## src/rtl/bullet_engine.sv

```systemverilog
// Multi-channel bullet generator: each channel runs a ROM pattern, moves once per frame tick,
// handles arena edges (despawn, bounce or wrap) and raises a registered hit flag against the player box.
module bullet_engine #(
    parameter int NUM_CH        = 4,
    parameter int ARENA_W       = 160,
    parameter int ARENA_H       = 120,
    parameter int RESPAWN_TICKS = 4
) (
    input  logic                  clk,
    input  logic                  rst_n,
    input  logic                  isRun,
    input  logic                  frame_tick,
    input  logic [3*NUM_CH-1:0]   index,
    input  logic [15:0]           player_pos,
    input  logic [15:0]           player_size,
    output logic [16*NUM_CH-1:0]  position,
    output logic [16*NUM_CH-1:0]  size,
    output logic [3*NUM_CH-1:0]   color,
    output logic [NUM_CH-1:0]     isRender,
    output logic [NUM_CH-1:0]     hit
);

    localparam int CW = (RESPAWN_TICKS < 2) ? 1 : $clog2(RESPAWN_TICKS + 1);
    localparam logic signed [9:0] AW = 10'(ARENA_W);
    localparam logic signed [9:0] AH = 10'(ARENA_H);

    typedef enum logic [1:0] {IDLE, ACTIVE, COOLDOWN} state_t;
    typedef enum logic [1:0] {M_DESPAWN, M_BOUNCE, M_WRAP} mode_t;

    typedef struct packed {
        logic       valid;
        logic [7:0] x;
        logic [7:0] y;
        logic [3:0] dx;
        logic [3:0] dy;
        logic [7:0] w;
        logic [7:0] h;
        logic [2:0] col;
        mode_t      mode;
    } pat_t;

    function automatic pat_t rom(input logic [2:0] i);
        pat_t p;
        p = '{1'b0, 8'd0, 8'd0, 4'd0, 4'd0, 8'd0, 8'd0, 3'b000, M_DESPAWN};
        case (i)
            3'd1: p = '{1'b1, 8'd0,   8'd60, 4'd2, 4'd0, 8'd8, 8'd8, 3'b000, M_DESPAWN};
            3'd2: p = '{1'b1, 8'd0,   8'd0,  4'd1, 4'd1, 8'd4, 8'd4, 3'b001, M_BOUNCE};
            3'd3: p = '{1'b1, 8'd150, 8'd60, 4'hD, 4'd0, 8'd8, 8'd8, 3'b010, M_WRAP};
            default: ;
        endcase
        return p;
    endfunction

    logic       step;
    logic [7:0] px, py, pw, ph;

    assign step = frame_tick & isRun;
    assign px   = player_pos[15:8];
    assign py   = player_pos[7:0];
    assign pw   = player_size[15:8];
    assign ph   = player_size[7:0];

    for (genvar k = 0; k < NUM_CH; k++) begin : g_ch
        state_t            st;
        mode_t             mode;
        logic [2:0]        idx, idx_q, col;
        logic [7:0]        x, y, w, h, mx, my;
        logic [3:0]        dx, dy, mdx, mdy;
        logic [CW-1:0]     cnt;
        logic              ren, hit_q, gone, overlap, restart, relaunch;
        logic signed [9:0] nx, ny, xmax, ymax;
        pat_t              cur, start, src;

        assign idx      = index[3*k +: 3];
        assign cur      = rom(idx);
        assign start    = rom(idx_q);
        assign restart  = (idx != idx_q) || (st == IDLE && cur.valid);
        assign relaunch = (st == COOLDOWN) && (cnt == '0) && start.valid;
        assign src      = restart ? cur : start;

        assign overlap = ({1'b0, x} < {1'b0, px} + {1'b0, pw}) &&
                         ({1'b0, px} < {1'b0, x} + {1'b0, w}) &&
                         ({1'b0, y} < {1'b0, py} + {1'b0, ph}) &&
                         ({1'b0, py} < {1'b0, y} + {1'b0, h});

        // Candidate next motion in 10-bit signed space so edge crossings are never lost to 8-bit wrap.
        always_comb begin
            nx   = $signed({2'b00, x}) + $signed({{6{dx[3]}}, dx});
            ny   = $signed({2'b00, y}) + $signed({{6{dy[3]}}, dy});
            xmax = AW - $signed({2'b00, w});
            ymax = AH - $signed({2'b00, h});
            mx   = nx[7:0];
            my   = ny[7:0];
            mdx  = dx;
            mdy  = dy;
            gone = 1'b0;
            case (mode)
                M_DESPAWN: gone = (nx < 10'sd0) || (nx > xmax) || (ny < 10'sd0) || (ny > ymax);
                M_BOUNCE: begin
                    if (nx < 10'sd0) begin
                        mx  = 8'd0;
                        mdx = -dx;
                    end else if (nx > xmax) begin
                        mx  = xmax[7:0];
                        mdx = -dx;
                    end
                    if (ny < 10'sd0) begin
                        my  = 8'd0;
                        mdy = -dy;
                    end else if (ny > ymax) begin
                        my  = ymax[7:0];
                        mdy = -dy;
                    end
                end
                M_WRAP: begin
                    if (nx < 10'sd0)    mx = 8'(nx + AW);
                    else if (nx >= AW)  mx = 8'(nx - AW);
                    if (ny < 10'sd0)    my = 8'(ny + AH);
                    else if (ny >= AH)  my = 8'(ny - AH);
                end
                default: ;
            endcase
        end

        // Index changes outrank everything, then cooldown relaunch, then motion and cooldown counting.
        always_ff @(posedge clk or negedge rst_n) begin
            if (!rst_n) begin
                st    <= IDLE;
                mode  <= M_DESPAWN;
                idx_q <= 3'd0;
                x     <= 8'd0;
                y     <= 8'd0;
                w     <= 8'd0;
                h     <= 8'd0;
                dx    <= 4'd0;
                dy    <= 4'd0;
                col   <= 3'd0;
                cnt   <= '0;
                ren   <= 1'b0;
                hit_q <= 1'b0;
            end else begin
                idx_q <= idx;
                hit_q <= ren & overlap;
                if (restart && !cur.valid) begin
                    st  <= IDLE;
                    x   <= 8'd0;
                    y   <= 8'd0;
                    w   <= 8'd0;
                    h   <= 8'd0;
                    dx  <= 4'd0;
                    dy  <= 4'd0;
                    col <= 3'd0;
                    ren <= 1'b0;
                end else if (restart || relaunch) begin
                    st   <= ACTIVE;
                    x    <= src.x;
                    y    <= src.y;
                    w    <= src.w;
                    h    <= src.h;
                    dx   <= src.dx;
                    dy   <= src.dy;
                    col  <= src.col;
                    mode <= src.mode;
                    ren  <= 1'b1;
                end else if (st == ACTIVE && step) begin
                    if (gone) begin
                        st  <= COOLDOWN;
                        ren <= 1'b0;
                        cnt <= CW'(RESPAWN_TICKS);
                    end else begin
                        x  <= mx;
                        y  <= my;
                        dx <= mdx;
                        dy <= mdy;
                    end
                end else if (st == COOLDOWN && step) begin
                    cnt <= cnt - CW'(1);
                end
            end
        end

        assign position[16*k +: 16] = {x, y};
        assign size[16*k +: 16]     = {w, h};
        assign color[3*k +: 3]      = col;
        assign isRender[k]          = ren;
        assign hit[k]               = hit_q;
    end

endmodule

```

## config.mk

```make
export PLATFORM = asap7
export DESIGN_NAME = bullet_engine
export DESIGN_NICKNAME = d
export VERILOG_FILES = /design/src/rtl/bullet_engine.sv
export SDC_FILE = /design/constraint.sdc
export NUM_CORES = 1
export LEC_CHECK = 0
export ABC_AREA = 0
export BUFFER_PORTS_ARGS = -buffer_cell BUFx2_ASAP7_75t_R
export CORE_ASPECT_RATIO = 0.5
export CORE_MARGIN = 1
export CORE_UTILIZATION = 40
export CORNER = WC
export CTS_BUF_LIST = BUFx16f_ASAP7_75t_R
export CTS_CLUSTER_DIAMETER = 20
export CTS_CLUSTER_SIZE = 30
export DETAILED_ROUTE_END_ITERATION = 7
export HOLD_SLACK_MARGIN = 15.0
export PLACE_DENSITY_LB_ADDON = 0.12
export SLEW_MARGIN = 40
export SYNTH_ARGS = -nofsm -noshare
export SYNTH_HDL_FRONTEND = slang
export SYNTH_SLANG_ARGS = --single-unit
```

## constraint.sdc

```tcl
# times in ps, capacitances in fF
create_clock -name clk -period 890 [get_ports clk]
set_clock_uncertainty 5 [all_clocks]
set_input_delay 89 -clock clk [delete_from_list [all_inputs] [get_ports clk]]
set_output_delay 89 -clock clk [all_outputs]
set_load 0.5 [all_outputs]
```

==> impl_metrics.prom, run 1 <==
# TYPE chip_impl_metric gauge
chip_impl_metric{name="wl",unit="mm"} 7.10
chip_impl_info{name="critical_path.startpoint_type",value="flip-flop"} 1
chip_impl_metric{name="critical_path.max_fanout",unit=""} 17
chip_impl_info{name="unrepaired_setup_endpoints_after_global_routing",value="no"} 1
chip_impl_metric{name="route.detailed.wl_per_inst",unit="um"} 2.75
chip_impl_metric{name="ios",unit=""} 196
chip_impl_metric{name="post_synth_inst_count",unit=""} 2128
chip_impl_metric{name="die_area",unit="um2"} 749
chip_impl_metric{name="m3_wirelength",unit="mm"} 3.34
chip_impl_metric{name="final_critical_period",unit="ps"} 856
chip_impl_metric{name="initialDrtViolationCount",unit=""} 588
chip_impl_metric{name="p_per_area",unit="nW/um2"} 2170
chip_impl_info{name="hold_path.class",value="input pin to asynchronous set/reset pin"} 1
chip_impl_metric{name="cp_data_required_time",unit="ps"} 937
chip_impl_metric{name="post_cts_resized",unit=""} 0
chip_impl_metric{name="cp_num_buf_inv",unit=""} 1
chip_impl_metric{name="grt_first_pass_wirelength",unit="mm"} 10.5
chip_impl_metric{name="critPathArrivalTime",unit="ps"} 903
chip_impl_metric{name="syn_area",unit="um2"} 255
chip_impl_metric{name="clk_latency",unit="ps"} 88
chip_impl_metric{name="first_global_vias",unit=""} 18661
chip_impl_metric{name="numClockSinks",unit=""} 152
chip_impl_metric{name="grt_max_degree",unit=""} 52
chip_impl_metric{name="max_freq",unit="MHz"} 1170
chip_impl_metric{name="synth-seq-area-share",unit=""} 0.226
chip_impl_metric{name="grt-ovfl-total",unit=""} 0
chip_impl_metric{name="synth_async_sr_flop_share",unit=""} 1.00
chip_impl_metric{name="portBuffers",unit=""} 143
chip_impl_info{name="dominantRegCellSynth",value="DFFASRHQNx1"} 1
chip_impl_metric{name="gp_congestion",unit=""} 0.595
chip_impl_metric{name="hpwl",unit="mm"} 5.58
chip_impl_info{name="synth.top_cells.by_area",value="DFFASRHQNx1 (23%), BUFx2 (5.9%), AO21x1 (5.1%), XNOR2x2 (4.9%), MAJx2 (4.8%)"} 1
chip_impl_info{name="timing.critical_path.cells",value="FAx1 -> FAx1 -> XNOR2x2 -> XNOR2x2 -> OA211x2 -> AO21x1 -> AO21x1 -> AO21x2 -> AND3x1 -> AOI211x1 -> BUFx5 -> NAND2x2 -> AO32x1"} 1
chip_impl_metric{name="seq_area",unit="um2"} 57.6
chip_impl_metric{name="core",unit="um2"} 626
chip_impl_metric{name="finalWorstSetupSlack",unit="ps"} 34.1
chip_impl_info{name="critical_path_s_slowest_cell",value="DFFASRHQNx1"} 1
chip_impl_info{name="tritoncts_clock_tree",value="done"} 1
chip_impl_metric{name="drtAntennaViolNets",unit=""} 0
chip_impl_metric{name="nFillCells",unit=""} 3477
chip_impl_metric{name="firstDrtPassIters",unit=""} 4
chip_impl_metric{name="max_vdd_drop",unit="mV"} 1.76
chip_impl_info{name="setup.worst_path.end_class",value="flip-flop"} 1
chip_impl_metric{name="fin_crit_sh",unit=""} 0.962
chip_impl_info{name="cts.root.buffer_cell",value="BUFx16f"} 1
chip_impl_metric{name="leakagePower",unit="nW"} 3190
chip_impl_metric{name="multi_input_area",unit="um2"} 171
chip_impl_metric{name="chip_height",unit="um"} 19.9
chip_impl_metric{name="ys_seq_elements",unit=""} 152
chip_impl_metric{name="die_w",unit="um"} 37.7
chip_impl_info{name="path_delay_family",value="compound AO/OA/AOI/OAI gates"} 1
chip_impl_metric{name="pre_cts_setup_slack",unit="ps"} 42.8
chip_impl_metric{name="htree_levels",unit=""} 4
chip_impl_metric{name="slew_headroom",unit=""} 0.423
chip_impl_metric{name="drt-vias-per-instance",unit=""} 8.30
chip_impl_metric{name="worst_pin_slew",unit="ps"} 185
chip_impl_metric{name="finalHoldViolations",unit=""} 0
chip_impl_info{name="timing.setup.critical_path_class",value="flip-flop to flip-flop"} 1
chip_impl_metric{name="syn_to_final_growth",unit="%"} 9.81
chip_impl_metric{name="antenna_cells_inserted",unit=""} 0
chip_impl_metric{name="cp_slowest_stage_delay",unit="ps"} 114
chip_impl_metric{name="placementRows",unit=""} 65
chip_impl_metric{name="cts.clk_slew.worst_paths",unit="ps"} 20
chip_impl_metric{name="ys.warnings.count",unit=""} 1
chip_impl_metric{name="setup_viol",unit=""} 0
chip_impl_metric{name="syn-mean-instance-area",unit="um2"} 0.120
chip_impl_metric{name="wl_m2",unit="mm"} 2.99
chip_impl_metric{name="max-clock-path-buffers",unit=""} 2
chip_impl_info{name="synth_largest_area_cell",value="DFFASRHQNx1"} 1
chip_impl_metric{name="m4_wirelength",unit="um"} 587
chip_impl_metric{name="number_of_pins_with_negative_max_slew_slack_in_the_final_report",unit=""} 0
chip_impl_metric{name="finalNetCount",unit=""} 2485
chip_impl_info{name="status",value="completed"} 1
chip_impl_metric{name="route.detailed.drc",unit=""} 0
chip_impl_metric{name="layout-drive-gt1-share",unit=""} 0.359
chip_impl_metric{name="synth_cell_type_count",unit=""} 46
chip_impl_metric{name="groute.usage.overall",unit=""} 0.112
chip_impl_metric{name="cts_made_buffers",unit=""} 17
chip_impl_metric{name="setup-tns-final",unit="ps"} 0
chip_impl_metric{name="detailroute.via_count",unit=""} 21390
chip_impl_metric{name="cap_violations",unit=""} 0
chip_impl_info{name="topmost_layer_with_routed_signal_wires",value="M5"} 1
chip_impl_metric{name="starting_density",unit=""} 0.407
chip_impl_metric{name="netlist.area_leader.share",unit=""} 0.226
cell usage after synthesis (all sizes together) (3+ instances only):
| master | n |
|---|---|
| AND4 | 55 |
| AOI21 | 48 |
| OA22 | 15 |
| NAND3 | 14 |
| OR3 | 108 |
| OAI22 | 20 |
| AO31 | 7 |
| MAJ | 93 |
| AND3 | 106 |
| AOI211 | 16 |
| NAND2 | 112 |
| AO221 | 30 |
| OR4 | 29 |
| OA211 | 63 |
| OA222 | 3 |
| OR5 | 6 |
| OR2 | 66 |
| OA221 | 3 |
| OA31 | 8 |
| XOR2 | 22 |
| AND5 | 21 |
| OA21 | 96 |
| INV | 236 |
| FA | 35 |
| AOI221 | 5 |
| DFFASRHQN | 152 |
| AOI22 | 10 |
| AO32 | 44 |
| XNOR2 | 79 |
| NOR2 | 68 |
| NOR3 | 7 |
| AO211 | 9 |
| OAI21 | 57 |
| BUF | 220 |
| AND2 | 95 |
| AO22 | 18 |
| AO21 | 148 |
worst paths after layout:
| path | startpoint | endpoint | slack (ps) | cells after the start |
|---|---|---|---|---|
| worst max-delay path | g_ch[0].y[1] | g_ch[0].dx[1] | 34 | 13 |
| worst min-delay path | rst_n | g_ch[2].idx_q[1] | 19 | 2 |
| worst max register to register | g_ch[0].y[1] | g_ch[0].dx[1] | 34 | 13 |
| worst min register to register | g_ch[2].col[1] | g_ch[2].col[1] | 81 | 1 |
| max in group asynchronous | rst_n | g_ch[3].st[0] | 647 | 3 |
| min in group clk | index[5] | g_ch[1].idx_q[2] | 33 | 2 |
metrics by stage:
stage | instances | utilization | power [W] | cell area (um2) | hold slack (ps)
2_1_floorplan | 2330 | - | 0.000376 | 264 | 55.8
3_3_place_gp | 2508 | 0.431 | 0.000419 | 270 | 79.6
3_5_place_dp | 2525 | 0.434 | 0.000423 | 272 | 78.7
4_1_cts | 2570 | 0.446 | 0.000608 | 279 | 15.9
5_1_grt | 2578 | 0.447 | 0.000630 | 280 | 22.1
6_report | 2578 | 0.447 | 0.000608 | 280 | 18.8
layout by cell type (no fill, tap or decap), drive strengths merged, types with 48 or more instances in the layout:
| master | count |
|---|---|
| BUF | 290 |
| INV | 250 |
| DFFASRHQN | 152 |
| TIEHI | 152 |
| AO21 | 148 |
| NAND2 | 112 |
| OR3 | 108 |
| AND3 | 106 |
| OA21 | 96 |
| AND2 | 95 |
| MAJ | 93 |
| XNOR2 | 79 |
| NOR2 | 68 |
| OR2 | 66 |
| OA211 | 63 |
| OAI21 | 57 |
| AND4 | 55 |
| TIELO | 52 |
| AOI21 | 48 |
layout make-up:
cell class                 count  area share
multi-input combinational   1518       0.610
sequential                   152       0.206
timing repair buffer         273      0.0748
inverter                     236      0.0370
tie                          204      0.0318
clock buffer                  17      0.0195
tap                          163      0.0170
clock inverter                15     0.00458
metal layers:
metal  up-vias  global-route usage
M4         188              0.0271
M7           -                   0
M2       12262               0.276
M6           0                   0
M5           0              0.0195
M1        7736                   -
M3        1204               0.219
worst register-to-register path: stages, from the launching register on:
cell,delay [ps]
DFFASRHQNx1,114
FAx1,63
FAx1,85
XNOR2x2,78
XNOR2x2,62
OA211x2,48
AO21x1,24
AO21x1,35
AO21x2,50
AND3x1,51
AOI211x1,36
BUFx5,63
NAND2x2,56
AO32x1,53
cell families (layout without fill, tap and decap cells):
logic type / Yosys count / count (layout) / share of synthesized area
and+or+nand+nor: 687 / 687 / 0.250
AOI/OAI and AO/OA: 602 / 602 / 0.281
buffers and inverters: 456 / 541 / 0.104
DFF: 152 / 152 / 0.226
adders and majority gates: 128 / 128 / 0.0758
xor gates and xnor gates: 101 / 101 / 0.0635
other: 2 / 204 / 0.000343
sequential cells by signal (all words and copies together) (netlist names):
name	cells
g_ch.col	4
g_ch.cnt	12
g_ch.y	32
g_ch.dy	16
g_ch.hit_q	4
g_ch.w	8
g_ch.st	8
g_ch.mode	8
g_ch.x	32
g_ch.dx	16
g_ch.idx_q	12
report_power, final:
group	leakage, nW	internal, W	switching (W)	total, W
registers	316	0.000122	0.0000250	0.000147
clock network	136	0.000107	0.0000762	0.000184
logic	2740	0.000129	0.000145	0.000277
total	3190	0.000359	0.000247	0.000608
what timing repair did:
action / in CTS / in global routing
setup buffers: 0 / 0
hold endpoints to repair: 44 / 0
hold buffers: 13 / 0
(Power assumes the default switching activity.)
==> inputs of run 2 (changes only) <==
RECOVER_POWER = 50   (was default)
==> run 2 against run 1 <==
  * The flow now finishes with violations (slew limit)
  * Global-route usage did not move
  * Combinational power barely moved
  * Critical path depth fell by 1
  * Routed wire length is essentially flat
  * Design area down 0.24%
  * Final cell count unchanged
  * Critical path type unchanged
  * Largest power group unchanged
==> impl_metrics.prom, run 2 (same netlist as run 1, synthesis figures left out) <==
# TYPE chip_impl_metric gauge
chip_impl_info{name="reg.largest.list",value="g_ch.x x32, g_ch.y x32"} 1
chip_impl_info{name="tritoncts_clock_tree",value="done"} 1
chip_impl_info{name="hold_path.class",value="input pin to flip-flop"} 1
chip_impl_metric{name="htree_levels",unit=""} 4
chip_impl_metric{name="ios",unit=""} 196
chip_impl_info{name="layout.cells.most_common",value="BUFx2"} 1
chip_impl_metric{name="cts.clk_slew.worst_paths",unit="ps"} 19
chip_impl_metric{name="cts_setup_buffers",unit=""} 0
chip_impl_metric{name="leakagePower",unit="nW"} 3170
chip_impl_metric{name="gp_congestion",unit=""} 0.595
chip_impl_info{name="final_cell_mix",value="BUFx2 (257), INVx1 (238), DFFASRHQNx1 (152), TIEHIx1 (152), AO21x1 (147)"} 1
chip_impl_metric{name="finalNetCount",unit=""} 2485
chip_impl_metric{name="clk_latency",unit="ps"} 88
chip_impl_metric{name="placementRows",unit=""} 65
chip_impl_metric{name="slew_headroom",unit=""} -0.303
chip_impl_metric{name="finalWorstSetupSlack",unit="ps"} 35.4
chip_impl_metric{name="setup_viol",unit=""} 0
chip_impl_metric{name="final_util",unit=""} 0.446
chip_impl_metric{name="grt_first_pass_wirelength",unit="mm"} 10.5
chip_impl_metric{name="syn_to_final_growth",unit="%"} 9.54
chip_impl_info{name="cts.root.buffer_cell",value="BUFx16f"} 1
chip_impl_info{name="violations",value="slew limit"} 1
chip_impl_metric{name="initialDrtViolationCount",unit=""} 591
chip_impl_metric{name="drtAntennaViolNets",unit=""} 0
chip_impl_metric{name="grt-ovfl-total",unit=""} 0
chip_impl_metric{name="hpwl",unit="mm"} 5.58
chip_impl_metric{name="critPathArrivalTime",unit="ps"} 902
chip_impl_metric{name="antenna_cells_inserted",unit=""} 0
chip_impl_info{name="timing.setup.critical_path_class",value="flip-flop to flip-flop"} 1
chip_impl_info{name="hold_path_startpoint",value="index[11]"} 1
chip_impl_info{name="min_to",value="g_ch[3].idx_q[2]"} 1
chip_impl_metric{name="drt-vias-per-instance",unit=""} 8.31
chip_impl_metric{name="pre_cts_setup_slack",unit="ps"} 42.8
chip_impl_metric{name="chip_height",unit="um"} 19.9
chip_impl_metric{name="firstDrtPassIters",unit=""} 4
chip_impl_info{name="rr_endpoint",value="g_ch[3].dy[3]"} 1
chip_impl_metric{name="p_per_area",unit="nW/um2"} 2170
chip_impl_metric{name="detailroute.via_count",unit=""} 21423
chip_impl_metric{name="route.detailed.wl_per_inst",unit="um"} 2.75
chip_impl_metric{name="finish.instance_area",unit="um2"} 280
chip_impl_info{name="critical_path.startpoint_type",value="flip-flop"} 1
chip_impl_metric{name="numClockSinks",unit=""} 152
chip_impl_metric{name="grt_max_degree",unit=""} 52
chip_impl_metric{name="critical_path.max_fanout",unit=""} 14
chip_impl_metric{name="max-clock-path-buffers",unit=""} 2
chip_impl_metric{name="first_global_vias",unit=""} 18661
chip_impl_metric{name="wl",unit="mm"} 7.10
chip_impl_metric{name="max_freq",unit="MHz"} 1170
chip_impl_metric{name="post_cts_resized",unit=""} 0
chip_impl_metric{name="cts_made_buffers",unit=""} 17
chip_impl_metric{name="r2r_setup_slack",unit="ps"} 35
chip_impl_metric{name="cp_data_required_time",unit="ps"} 938
chip_impl_metric{name="die_w",unit="um"} 37.7
chip_impl_info{name="rr_startpoint",value="g_ch[3].dy[1]"} 1
chip_impl_metric{name="worst_pin_slew",unit="ps"} 417
chip_impl_metric{name="finalHoldViolations",unit=""} 0
chip_impl_info{name="setup.worst_path.end_class",value="flip-flop"} 1
chip_impl_metric{name="route.detailed.drc",unit=""} 0
chip_impl_metric{name="core",unit="um2"} 626
chip_impl_metric{name="portBuffers",unit=""} 143
chip_impl_metric{name="die_area",unit="um2"} 749
chip_impl_metric{name="max_vdd_drop",unit="mV"} 1.76
chip_impl_metric{name="holdPathStages",unit=""} 2
chip_impl_metric{name="dpl_cell_area",unit="um2"} 272
chip_impl_info{name="unrepaired_setup_endpoints_after_global_routing",value="no"} 1
chip_impl_metric{name="layout-drive-gt1-share",unit=""} 0.358
chip_impl_info{name="status",value="complete, but fails checks"} 1
chip_impl_metric{name="cap_violations",unit=""} 0
chip_impl_metric{name="final_critical_period",unit="ps"} 855
chip_impl_metric{name="number_of_pins_with_negative_max_slew_slack_in_the_final_report",unit=""} 52
chip_impl_metric{name="starting_density",unit=""} 0.407
chip_impl_metric{name="groute.usage.overall",unit=""} 0.112
chip_impl_metric{name="rr_worst_depth",unit=""} 12
chip_impl_metric{name="cts-hold-fix-buffers",unit=""} 13
chip_impl_metric{name="fin_crit_sh",unit=""} 0.960
## run 2: cell types whose count changed in the layout (fill, tap and decap cells not counted)
cell     before  now
INVx1       236  238
BUFx16f      19   17
INVx2         6    4
BUFx5         3    1
BUFx6f        3    2
BUFx2       252  257
## run 2: cell type report
cell class | instances | area [um2]
Tap cell | 163 | 4.75
Sequential cell | 152 | 57.6
Clock buffer | 17 | 5.45
Inverter | 236 | 10.3
Clock inverter | 15 | 1.28
Timing Repair Buffer | 273 | 20.3
Fill cell | 3486 | 347
Multi-Input combinational cell | 1518 | 171
Tie cell | 204 | 8.92
## run 2: critical path, cell delays in order, from the launching register on
cell	delay (ps)
DFFASRHQNx1	123
FAx1	75
FAx1	73
XNOR2x2	63
XNOR2x2	68
OR3x1	48
AO21x1	32
AO22x1	47
AOI21x1	21
OA31x2	51
AO32x1	104
AND5x1	82
AO21x1	26
## run 2: how the worst max path moves through the flow
stage,startpoint,end,slack [ps],cells after the start
4_1_cts,g_ch[3].dy[1],g_ch[3].y[7],36,13
3_3_place_gp,player_pos[9],g_ch[1].hit_q,34,14
3_5_place_dp,g_ch[3].dy[1],g_ch[3].dy[3],43,12
2_1_floorplan,g_ch[0].dy[0],g_ch[0].x[0],-1,15
6_report,g_ch[3].dy[1],g_ch[3].dy[3],35,12
5_1_grt,g_ch[3].dy[1],g_ch[3].dy[3],12,12
## run 2: power by group
group	switching (W)	leakage [nW]	internal, W
clock	0.0000763	136	0.000107
sequential	0.0000250	316	0.000122
combinational	0.000145	2720	0.000129
## run 2: per-layer routing
layer	wire, um	vias to the layer above	global-route usage
M1	-	7736	-
M7	0	-	0
M5	189	0	0.0195
M6	0	0	0
M2	2990	12284	0.276
M3	3330	1204	0.219
M4	582	199	0.0271
## run 2: metrics by stage
stage | setup TNS (ps) | hold slack, ps | power [W] | std cells
after floorplan | -2.15 | 55.8 | 0.000376 | 2330
after global placement | 0 | 79.6 | 0.000419 | 2508
after detailed placement | 0 | 78.7 | 0.000423 | 2525
after CTS | 0 | 15.9 | 0.000608 | 2570
after global routing | 0 | 26.8 | 0.000629 | 2578
final | 0 | 32.6 | 0.000608 | 2578
